===== config.mk =====
export PLATFORM = ihp-sg13g2
export DESIGN_NAME = microcode_sequencer
export DESIGN_NICKNAME = d
export VERILOG_FILES = /design/src/rtl/microcode_sequencer.sv
export SDC_FILE = /design/constraint.sdc
export NUM_CORES = 1
export LEC_CHECK = 0
export ABC_AREA = 1
export ABC_CLOCK_PERIOD_IN_PS = 800
export BUFFER_PORTS_ARGS = -buffer_cell sg13g2_buf_2
export CORE_AREA = 18 18 81 84
export CTS_CLUSTER_SIZE = 7
export DETAILED_ROUTE_END_ITERATION = 12
export DIE_AREA = 0 0 99 102
export GPL_TIMING_DRIVEN = 0
export PLACE_DENSITY = 0.47
export RECOVER_POWER = 50
export SLEW_MARGIN = 20
export SYNTH_ARGS = -nofsm -noshare
export SYNTH_HDL_FRONTEND = slang
export SYNTH_SLANG_ARGS = --single-unit

===== constraint.sdc =====
create_clock -name clk -period 0.8 [get_ports clk]
set_input_delay 0.08 -clock clk [delete_from_list [all_inputs] [get_ports clk]]
set_output_delay 0.08 -clock clk [all_outputs]
set_load 0.05 [all_outputs]

===== src/rtl/microcode_sequencer.sv =====
// SAP-1.5 fetch/execute sequencer: T-state FSM with strobes decoded from the registered state and the live opcode and flags.
// Optional build macro SINGLE_STEP_EN adds step_mode/step_pulse for one-instruction-per-pulse stepping.
module microcode_sequencer #(
  parameter int OPCODE_WIDTH = 4,
  parameter int FIXED_CYCLES = 0
) (
  input  logic                    clk,
  input  logic                    reset,
  input  logic [OPCODE_WIDTH-1:0] opcode,
  input  logic                    flag_carry,
  input  logic                    flag_zero,
`ifdef SINGLE_STEP_EN
  input  logic                    step_mode,
  input  logic                    step_pulse,
`endif
  output logic [2:0]              bus_src,
  output logic                    load_mar,
  output logic                    load_ir,
  output logic                    load_a,
  output logic                    load_b,
  output logic                    load_out,
  output logic                    load_pc,
  output logic                    load_flags,
  output logic                    ram_we,
  output logic                    pc_inc,
  output logic                    alu_sub,
  output logic                    halted,
  output logic [2:0]              t_state
);

  typedef enum logic [2:0] {
    ST_F0   = 3'd0,
    ST_F1   = 3'd1,
    ST_E0   = 3'd2,
    ST_E1   = 3'd3,
    ST_E2   = 3'd4,
    ST_HALT = 3'd7
  } state_e;

  localparam logic [OPCODE_WIDTH-1:0] OP_LDA = OPCODE_WIDTH'(1);
  localparam logic [OPCODE_WIDTH-1:0] OP_LDB = OPCODE_WIDTH'(2);
  localparam logic [OPCODE_WIDTH-1:0] OP_ADD = OPCODE_WIDTH'(3);
  localparam logic [OPCODE_WIDTH-1:0] OP_SUB = OPCODE_WIDTH'(4);
  localparam logic [OPCODE_WIDTH-1:0] OP_STA = OPCODE_WIDTH'(5);
  localparam logic [OPCODE_WIDTH-1:0] OP_LDI = OPCODE_WIDTH'(6);
  localparam logic [OPCODE_WIDTH-1:0] OP_JMP = OPCODE_WIDTH'(7);
  localparam logic [OPCODE_WIDTH-1:0] OP_JC  = OPCODE_WIDTH'(8);
  localparam logic [OPCODE_WIDTH-1:0] OP_JZ  = OPCODE_WIDTH'(9);
  localparam logic [OPCODE_WIDTH-1:0] OP_OUT = OPCODE_WIDTH'(14);
  localparam logic [OPCODE_WIDTH-1:0] OP_HLT = OPCODE_WIDTH'(15);

  state_e state_q, state_d;
  // run_q keeps F0 silent until the first rising edge after reset release
  logic   run_q;
  logic   step_hold;
  logic   is_mem, is_alu, is_hlt, last_step;

`ifdef SINGLE_STEP_EN
  assign step_hold = step_mode && !step_pulse;
`else
  assign step_hold = 1'b0;
`endif

  assign is_alu = (opcode == OP_ADD) || (opcode == OP_SUB);
  assign is_mem = is_alu || (opcode == OP_LDA) || (opcode == OP_LDB) || (opcode == OP_STA);
  assign is_hlt = (opcode == OP_HLT);

  always_comb begin
    last_step = 1'b1;
    if (FIXED_CYCLES != 0) begin
      last_step = (state_q == ST_E2);
    end else begin
      case (state_q)
        ST_E0:   last_step = !is_mem;
        ST_E1:   last_step = !is_alu;
        default: last_step = 1'b1;
      endcase
    end
  end

  always_comb begin
    state_d = state_q;
    case (state_q)
      ST_F0:   if (run_q && !step_hold) state_d = ST_F1;
      ST_F1:   state_d = ST_E0;
      ST_E0, ST_E1, ST_E2: begin
        if (last_step)               state_d = is_hlt ? ST_HALT : ST_F0;
        else if (state_q == ST_E0)   state_d = ST_E1;
        else                         state_d = ST_E2;
      end
      ST_HALT: state_d = ST_HALT;
      default: state_d = ST_F0;
    endcase
  end

  always_ff @(posedge clk or negedge reset) begin
    if (!reset) begin
      state_q <= ST_F0;
      run_q   <= 1'b0;
    end else begin
      state_q <= state_d;
      run_q   <= 1'b1;
    end
  end

  assign t_state = state_q;
  assign halted  = (state_q == ST_HALT);

  always_comb begin
    bus_src    = 3'd0;
    load_mar   = 1'b0;
    load_ir    = 1'b0;
    load_a     = 1'b0;
    load_b     = 1'b0;
    load_out   = 1'b0;
    load_pc    = 1'b0;
    load_flags = 1'b0;
    ram_we     = 1'b0;
    pc_inc     = 1'b0;
    alu_sub    = 1'b0;
    case (state_q)
      ST_F0: if (run_q && !step_hold) begin
        bus_src  = 3'd1;
        load_mar = 1'b1;
      end
      ST_F1: begin
        bus_src = 3'd2;
        load_ir = 1'b1;
        pc_inc  = 1'b1;
      end
      ST_E0: begin
        if (is_mem) begin
          bus_src  = 3'd3;
          load_mar = 1'b1;
        end else if (opcode == OP_LDI) begin
          bus_src = 3'd3;
          load_a  = 1'b1;
        end else if ((opcode == OP_JMP) || ((opcode == OP_JC) && flag_carry) ||
                     ((opcode == OP_JZ) && flag_zero)) begin
          bus_src = 3'd3;
          load_pc = 1'b1;
        end else if (opcode == OP_OUT) begin
          bus_src  = 3'd5;
          load_out = 1'b1;
        end
      end
      ST_E1: begin
        if (opcode == OP_LDA) begin
          bus_src = 3'd2;
          load_a  = 1'b1;
        end else if ((opcode == OP_LDB) || is_alu) begin
          bus_src = 3'd2;
          load_b  = 1'b1;
        end else if (opcode == OP_STA) begin
          // RAM is written from A, so the bus is never sourced by RAM here
          bus_src = 3'd5;
          ram_we  = 1'b1;
        end
      end
      ST_E2: if (is_alu) begin
        bus_src    = 3'd4;
        load_a     = 1'b1;
        load_flags = 1'b1;
        alu_sub    = (opcode == OP_SUB);
      end
      default: ;
    endcase
  end

endmodule


==> results.cfg, run 1 <==
[power_and_ir_drop]
cellPowerDensity_nw_per_um2 = 1100
p_leak_nw = 163
ir_drop_v = 0.00774

[synth]
synth_nets = 87
avgSynthCellArea_um2 = 10.1
synth_area_leaders = dfrbpq_1 (25%), nand2_1 (18%), nand3_1 (11%)
synth_top_area_share = 0.247
yosysUniqueCellTypes = 17
yosysWarningCount = 1
netlist_area_um2 = 795
synth-seq-cells = 4
yosys.area.top_type = dfrbpq_1
syn_inst = 79
ys_seq_area_frac = 0.247

[outcome]
failed_checks = negative setup slack
status = finished, violations left

[sta]
finalCritPeriodShare = 1.26
hold_violations = 0
fin_hold_ws_ns = 0.176
fin_crit_ns = 1.01
rsz0062_at_grt = true
setup_slack_ns = -0.207
fmax_mhz = 993
skew_ns = 0.00397
fin_tns_setup_ns = -2.28
maxSlewHeadroom = 0.926
slew_violations = 0
worst_pin_slew_ns = 0.186
setup_viol = 16
drv_fanout = 0

[global_route]
grt_overflow = 0
grt_pass1_wl_mm = 3.99
grt_pass1_vias = 619
grt_usage = 0.0355
antenna_found_initial = 0
grt_max_degree = 6

[placement]
dp.cells = 103
hpwl_mm = 1.74
postPlaceCellArea_um2 = 1070
port_buffers = 24
place_ws_ns = -0.183
gp_congestion = 0.510

[route]
wirelength_mm = 2.64
viasPerCell = 4.62
drc_errors = 0
num_vias = 638
drt_iter0_markers = 49
antenna_left = 0
wl_per_cell_um = 19.1
first_pass_iters = 4

[layout]
fin_cells = 138
layout_commonest_cell = buf_1
insertedDiodeCount = 0
finalNetCount = 147
final_cell_mix = buf_1 (24), buf_2 (21), nand2_1 (14), buf_8 (14)
fin_area_um2 = 1580
layout-drive-gt1-share = 0.507
area_growth_pct = 99.1
fillers = 283

[cts]
cts.clk_slew.worst_paths_ns = 0.03
cts_root_buf = buf_2
ctsHoldBuffers = 0
cts_made_buffers = 3
cts-htree-levels = 1
worstSkewPairLatency_ns = 0.14
cts_sinks = 4
cts_buffer_depth = 2
cts_tree = done

[worst_setup_path]
cp_data_required_time_ns = 0.72
crit_arrival_ns = 0.93
worstPathMaxFanout = 3
critical_path_class = flop to primary output
crit_path_start = t_state[2]
end_kind = primary output
timing.rr.start = t_state[2]
startpoint_type = flop

[floorplan]
start_util = 0.198
taps = 0
coreArea_um2 = 4010
fp.dieW_um = 99
io_pins = 25
die_area_um2 = 10100
die_h_um = 102
rows = 17

[worst_hold_path]
hold_path.class = input pin to async pin

[run]
drv_cap = 0
==> sequential cells by signal, summed over array words and instances, names as in the netlist <==
register / flops
t_state: 3
run_q: 1
==> through the flow <==
| step | total power, mW | utilization |
|---|---|---|
| global route | 1.85 | 0.395 |
| floorplan | 0.953 | - |
| finish | 1.74 | 0.395 |
| detailed placement | 1.17 | 0.267 |
| CTS | 1.64 | 0.372 |
| global placement | 1.16 | 0.267 |
==> critical path, stage by stage, from the launching register on <==
cell and delay (ns):
dfrbpq_2 0.20, buf_1 0.08, buf_1 0.07, nand3_1 0.10, nand2b_2 0.15, nand3b_1 0.08
buf_8 0.11
==> per-layer routing <==
metal | vias to the layer above | global-route usage | routed length (um)
Metal1 | 358 | - | -
Metal2 | 262 | 0.104 | 1650
Metal3 | 18 | 0.0438 | 883
Metal4 | 0 | 0 | 108
Metal5 | - | 0 | 0
==> power by group <==
| group | switching, mW | internal, mW | total (mW) |
|---|---|---|---|
| Sequential | 0.0326 | 0.347 | 0.379 |
| Clock | 0.0509 | 0.0871 | 0.138 |
| Combinational | 0.668 | 0.554 | 1.22 |
| Total | 0.751 | 0.988 | 1.74 |
==> synthesized netlist by cell type, drive strengths merged <==
| cell type | instances |
|---|---|
| nand2 | 24 |
| inv | 16 |
| nor2 | 12 |
| nand3 | 10 |
| dfrbpq | 4 |
| nor2b | 3 |
| nand3b | 2 |
| nor3 | 2 |
| a21oi | 1 |
| buf | 1 |
| nand2b | 1 |
| nand4 | 1 |
| o21ai | 1 |
| tiehi | 1 |
==> final cells by class <==
cell class | count | area, um^2 | share of cell area
multi-input cells | 57 | 555 | 0.351
inverters | 16 | 109 | 0.0688
plain buffers | 1 | 9.07 | 0.00573
flip-flops and latches | 4 | 201 | 0.127
tie cells | 1 | 7.26 | 0.00459
repair buffers | 55 | 666 | 0.421
clock buffers | 4 | 34.5 | 0.0218
==> logic make-up after synthesis <==
group / after synthesis / share of synthesized area
AOI/OAI and AO/OA: 2 / 0.0228
other: 1 / 0.00913
buffers and inverters: 17 / 0.126
DFF: 4 / 0.247
and+or+nand+nor: 55 / 0.596
==> what timing repair did <==
action                     in CTS  in global routing
setup buffers                  23                 10
gates resized for setup        35                 10
pin swaps                      11                 10
cloned                          0                  0
setup endpoints to repair      14                 17
==> path summary, 6_finish.rpt <==
check                        endpoint  slack [ns]  cells past startpoint
setup / recovery               load_a       -0.21                      6
hold / removal             t_state[0]        0.18                      1
setup reg to reg           t_state[2]       -0.16                     10
hold reg to reg            t_state[0]        0.37                      2
max in group asynchronous  t_state[1]        0.60                      1
min in group clk           t_state[2]        0.28                      5
(Power assumes the default switching activity.)
==> inputs of run 2 (changes only) <==
==> constraint.sdc (replaced) <==
create_clock -name clk -period 0.8 [get_ports clk]
set_input_delay 0.12 -clock clk [delete_from_list [all_inputs] [get_ports clk]]
set_output_delay 0.12 -clock clk [all_outputs]
set_load 0.05 [all_outputs]
==> run 2 against run 1 <==
  * The run still ends with negative setup slack unresolved
  * Highest routed layer unchanged
  * Cell count rose by 2.9%
  * Design area rose by 4.2%
  * Non-clock buffer count grew 4
  * Largest power group unchanged
==> results.cfg, run 2 (same netlist as run 1, synthesis figures left out) <==
[floorplan]
start_util = 0.198
rows = 17
taps = 0
fp.dieW_um = 99
coreArea_um2 = 4010
die_h_um = 102
io_pins = 25
die_area_um2 = 10100

[sta]
setup_slack_ns = -0.282
fin_crit_ns = 1.08
worst_pin_slew_ns = 0.182
drv_fanout = 0
slew_violations = 0
skew_ns = 0.00476
fin_tns_setup_ns = -3.03
fmax_mhz = 925
rsz0062_at_grt = true
hold_violations = 0
maxSlewHeadroom = 0.927
setup_viol = 17
finalCritPeriodShare = 1.35

[cts]
cts-htree-levels = 1
ctsHoldBuffers = 0
cts.clk_slew.worst_paths_ns = 0.03
cts_buffer_depth = 2
cts_made_buffers = 3
cts_root_buf = buf_2
cts_sinks = 4
worstSkewPairLatency_ns = 0.13
cts_tree = done

[worst_setup_path]
slowest_stage = dfrbpq_2
cp.depth = 12
startpoint_type = flop
crit_path_start = t_state[2]
crit_family = buffers and inverters
worst-path-buf-inv = 9
max_stage_delay_ns = 0.20
worstRegToRegCells = 12
path_common_cell = buf_1
cp_data_required_time_ns = 0.82
end_kind = flop
timing.rr.start = t_state[2]
crit_arrival_ns = 1.10
worstPathMaxFanout = 3
worstPathCellList = inv_4 > nand3_1 > inv_2 > buf_1 > buf_1 > buf_1 > buf_1 > buf_1 > buf_1 > buf_2 > nand2_2 > nand2_2
critical_path_class = flop to flop

[global_route]
grt_overflow = 0
grt_pass1_vias = 653
antenna_found_initial = 0
grt_pass1_wl_mm = 4.10
grt_max_degree = 7
grt_usage = 0.0373

[outcome]
status = finished, violations left
failed_checks = negative setup slack

[placement]
port_buffers = 24
postPlaceCellArea_um2 = 1080
gp_congestion = 0.488
dp.cells = 103
hpwl_mm = 1.78

[layout]
fin_area_um2 = 1650
largest_reg_flops = 3
layout-drive-gt1-share = 0.500
final_cell_mix = buf_1 (27), buf_2 (20), buf_8 (16), nand2_1 (13), nand2_2 (11)
fin_cells = 142
area_growth_pct = 108
finalNetCount = 151
insertedDiodeCount = 0
layout_commonest_cell = buf_1

[route]
wl_per_cell_um = 17.7
drt_iter0_markers = 30
wirelength_mm = 2.52
num_vias = 636
antenna_left = 0
viasPerCell = 4.48
first_pass_iters = 4
drc_errors = 0

[power_and_ir_drop]
cellPowerDensity_nw_per_um2 = 1100
power_mw = 1.81
p_leak_nw = 161
ir_drop_v = 0.0147

[run]
drv_cap = 0

[worst_hold_path]
hold_path.class = input pin to async pin
## run 2: changes by cell type in the layout (fill, tap and decap cells not counted)
cell,delta
nor2_2,-1
buf_1,+3
nor2_1,+1
nand2_1,-1
nand2_2,+1
buf_2,-1
buf_8,+2
inv_4,+2
inv_2,-2
## run 2: worst reg2reg max path, stage delays in order (launching register included)
cell      delay (ns)
dfrbpq_2        0.20
inv_4           0.03
nand3_1         0.12
inv_2           0.06
buf_1           0.07
buf_1           0.07
buf_1           0.06
buf_1           0.06
buf_1           0.06
buf_1           0.06
buf_2           0.07
nand2_2         0.05
nand2_2         0.04
## run 2: layout make-up
| type | count | area, um^2 |
|---|---|---|
| Buffer | 1 | 9.07 |
| Clock buffer | 4 | 34.5 |
| Fill cell | 271 | 2360 |
| Inverter | 16 | 116 |
| Multi-Input combinational cell | 57 | 555 |
| Sequential cell | 4 | 201 |
| Tie cell | 1 | 7.26 |
| Timing Repair Buffer | 59 | 726 |
## run 2: per-stage QoR
stage | hold WS (ns) | worst slack [ns] | util
floorplan | 0.217 | -0.233 | -
global placement | 0.319 | -0.206 | 0.269
detailed placement | 0.320 | -0.210 | 0.269
CTS | 0.178 | -0.254 | 0.394
global route | 0.216 | -0.345 | 0.411
finish | 0.220 | -0.282 | 0.411
## run 2: layer usage
metal / wire [um] / track usage
Metal5: 0 / 0
Metal3: 887 / 0.0479
Metal2: 1580 / 0.108
Metal4: 52 / 0
## run 2: worst paths after layout
check	slack, ns	endpoint
worst max register to register	-0.28	t_state[2]
max in group asynchronous	0.55	t_state[0]
worst max-delay path	-0.28	t_state[2]
min in group clk	0.34	t_state[2]
worst min register to register	0.37	t_state[0]
worst min-delay path	0.22	t_state[2]
## run 2: timing repair
item,4_1_cts,5_1_grt
gates cloned,0,0
gates resized for setup,32,14
endpoints found under the setup margin,14,17
setup buffers,33,7
pin swaps,9,7
## run 2: where the power goes
part,switching [mW],internal (mW)
registers,0.0508,0.347
clock network,0.0489,0.0871
logic,0.654,0.623
total,0.753,1.06
==> inputs of run 3 (changes only) <==
Settings changed: BUFFER_PORTS_ARGS -buffer_cell sg13g2_buf_2 to default, CTS_BUF_LIST from default to sg13g2_buf_8 sg13g2_buf_16, DONT_BUFFER_PORTS from default to 1, PLACE_DENSITY 0.47 to 0.39.
==> run 3 against run 2 <==
  * The flow still finishes with violations (negative setup slack)
  * Clock power increased to 2.6 times the previous value
  * Cell count fell by 32%
  * Count of clock-buffer cells in the layout is 1 lower
  * Design area shrank 34%
  * Worst hold slack lost 0.12 ns
  * Total power decreased by 19%
  * Routed wire length down 13%
  * Largest cell class is now multi-input gates
  * First-iteration DRC count is 17% higher
  * Maximum frequency is 14% lower
  * Flip-flop and latch count unchanged
  * Via count down 23%
  * Die area stayed put
==> results.cfg, run 3 (same netlist as run 1, synthesis figures left out) <==
[layout]
finalNetCount = 105
insertedDiodeCount = 0
area_growth_pct = 36.3
final_cell_mix = nand2_1 (16), nand3_1 (10), inv_1 (10), nand2_2 (8)
layout-drive-gt1-share = 0.396
largest_reg_flops = 3
layout_commonest_cell = nand2_1
fin_cells = 96

[cts]
cts_sinks = 4
cts_made_buffers = 3
cts_buffer_depth = 2
cts_tree = done
cts_root_buf = buf_8
worstSkewPairLatency_ns = 0.12
cts-htree-levels = 1
cts.clk_slew.worst_paths_ns = 0.02

[worst_setup_path]
end_kind = primary output
worstPathMaxFanout = 4
critical_path_class = flop to primary output
worstRegToRegCells = 5
timing.rr.start = t_state[1]
rrSetupSlack_ns = -0.28
worst-path-buf-inv = 2
regToRegEndpoint = t_state[0]
crit_family = simple AND/OR/NAND/NOR gates
crit_arrival_ns = 1.14
max_stage_delay_ns = 0.40
slowest_stage = nand3b_1
startpoint_type = flop
worstPathCellList = inv_4 > buf_1 > nand3_1 > nand2b_2 > nand3b_1
cp_data_required_time_ns = 0.68

[sta]
skew_ns = 0.00127
drv_fanout = 0
hold_violations = 0
maxSlewHeadroom = 0.812
slew_violations = 0
setup_slack_ns = -0.457
fmax_mhz = 795
finalCritPeriodShare = 1.57
fin_crit_ns = 1.26
fin_tns_setup_ns = -5.24
rsz0062_at_grt = true
setup_viol = 17
worst_pin_slew_ns = 0.471

[placement]
port_buffers = 0
hpwl_mm = 1.74
gp_congestion = 0.527
place_ws_ns = -0.352
dp.cells = 79

[global_route]
antenna_found_initial = 0
grt.metal3_usage = 0.0435
grt_max_degree = 7
grt_pass1_vias = 502
top_usage_layer = Metal2
grt_pass1_wl_mm = 3.37
use_metal2 = 0.0837
grt_overflow = 0
grt_use_metal4 = 0
grt_usage = 0.0308

[power_and_ir_drop]
cellPowerDensity_nw_per_um2 = 1360
ir_drop_v = 0.00710
p_leak_nw = 187
power_mw = 1.47

[floorplan]
start_util = 0.198
coreArea_um2 = 4010
taps = 0
die_area_um2 = 10100
io_pins = 25
die_h_um = 102
fp.dieW_um = 99
rows = 17

[route]
num_vias = 489
wl_per_cell_um = 22.7
antenna_left = 0
wirelength_mm = 2.18
drt_iter0_markers = 35
first_pass_iters = 4
drc_errors = 0
viasPerCell = 5.09

[run]
drv_cap = 0

[outcome]
status = finished, violations left
failed_checks = negative setup slack

[worst_hold_path]
hold_path.class = input pin to async pin
run 3: how the worst max path moves through the flow:
stage,from,to,slack [ns],cells past startpoint
floorplan,t_state[0],bus_src[1],-0.23,6
global placement,t_state[0],bus_src[1],-0.35,6
detailed placement,t_state[0],bus_src[1],-0.35,6
CTS,t_state[0],bus_src[1],-0.46,6
global route,t_state[0],bus_src[1],-0.54,6
finish,t_state[0],load_a,-0.46,5
run 3: layout make-up:
type / count / area (um^2)
buffer: 1 / 9.07
clock buffer: 3 / 70.8
clock inverter: 1 / 5.44
fill: 297 / 2930
inverter: 16 / 132
multi-input combinational: 57 / 537
sequential: 4 / 201
tie: 1 / 7.26
timing repair buffer: 13 / 120
run 3: where the power goes:
group	switching, mW	internal [mW]
clock network	0.0705	0.278
registers	0.140	0.349
logic	0.450	0.182
run 3: routing by layer:
metal | part of all wire | wire (um)
Metal2 | 0.60 | 1310
Metal5 | 0 | 0
Metal3 | 0.40 | 869
Metal4 | 0 | 0
run 3: what timing repair did:
action                                 in CTS  in global routing
hold buffers                                0                  0
endpoints found under the hold margin       0                  0
setup buffers                               9                  5
pin swaps                                  10                 14
resized for setup                          10                  5
setup endpoints to repair                  17                 17
run 3: per-stage QoR:
step	utilization	hold WS (ns)	area, um^2
6_report	0.270	0.0987	1080
5_1_grt	0.270	0.0942	1080
4_1_cts	0.257	0.0982	1030
3_5_place_dp	0.214	0.219	860
3_3_place_gp	0.214	0.219	860
2_1_floorplan	-	0.217	860
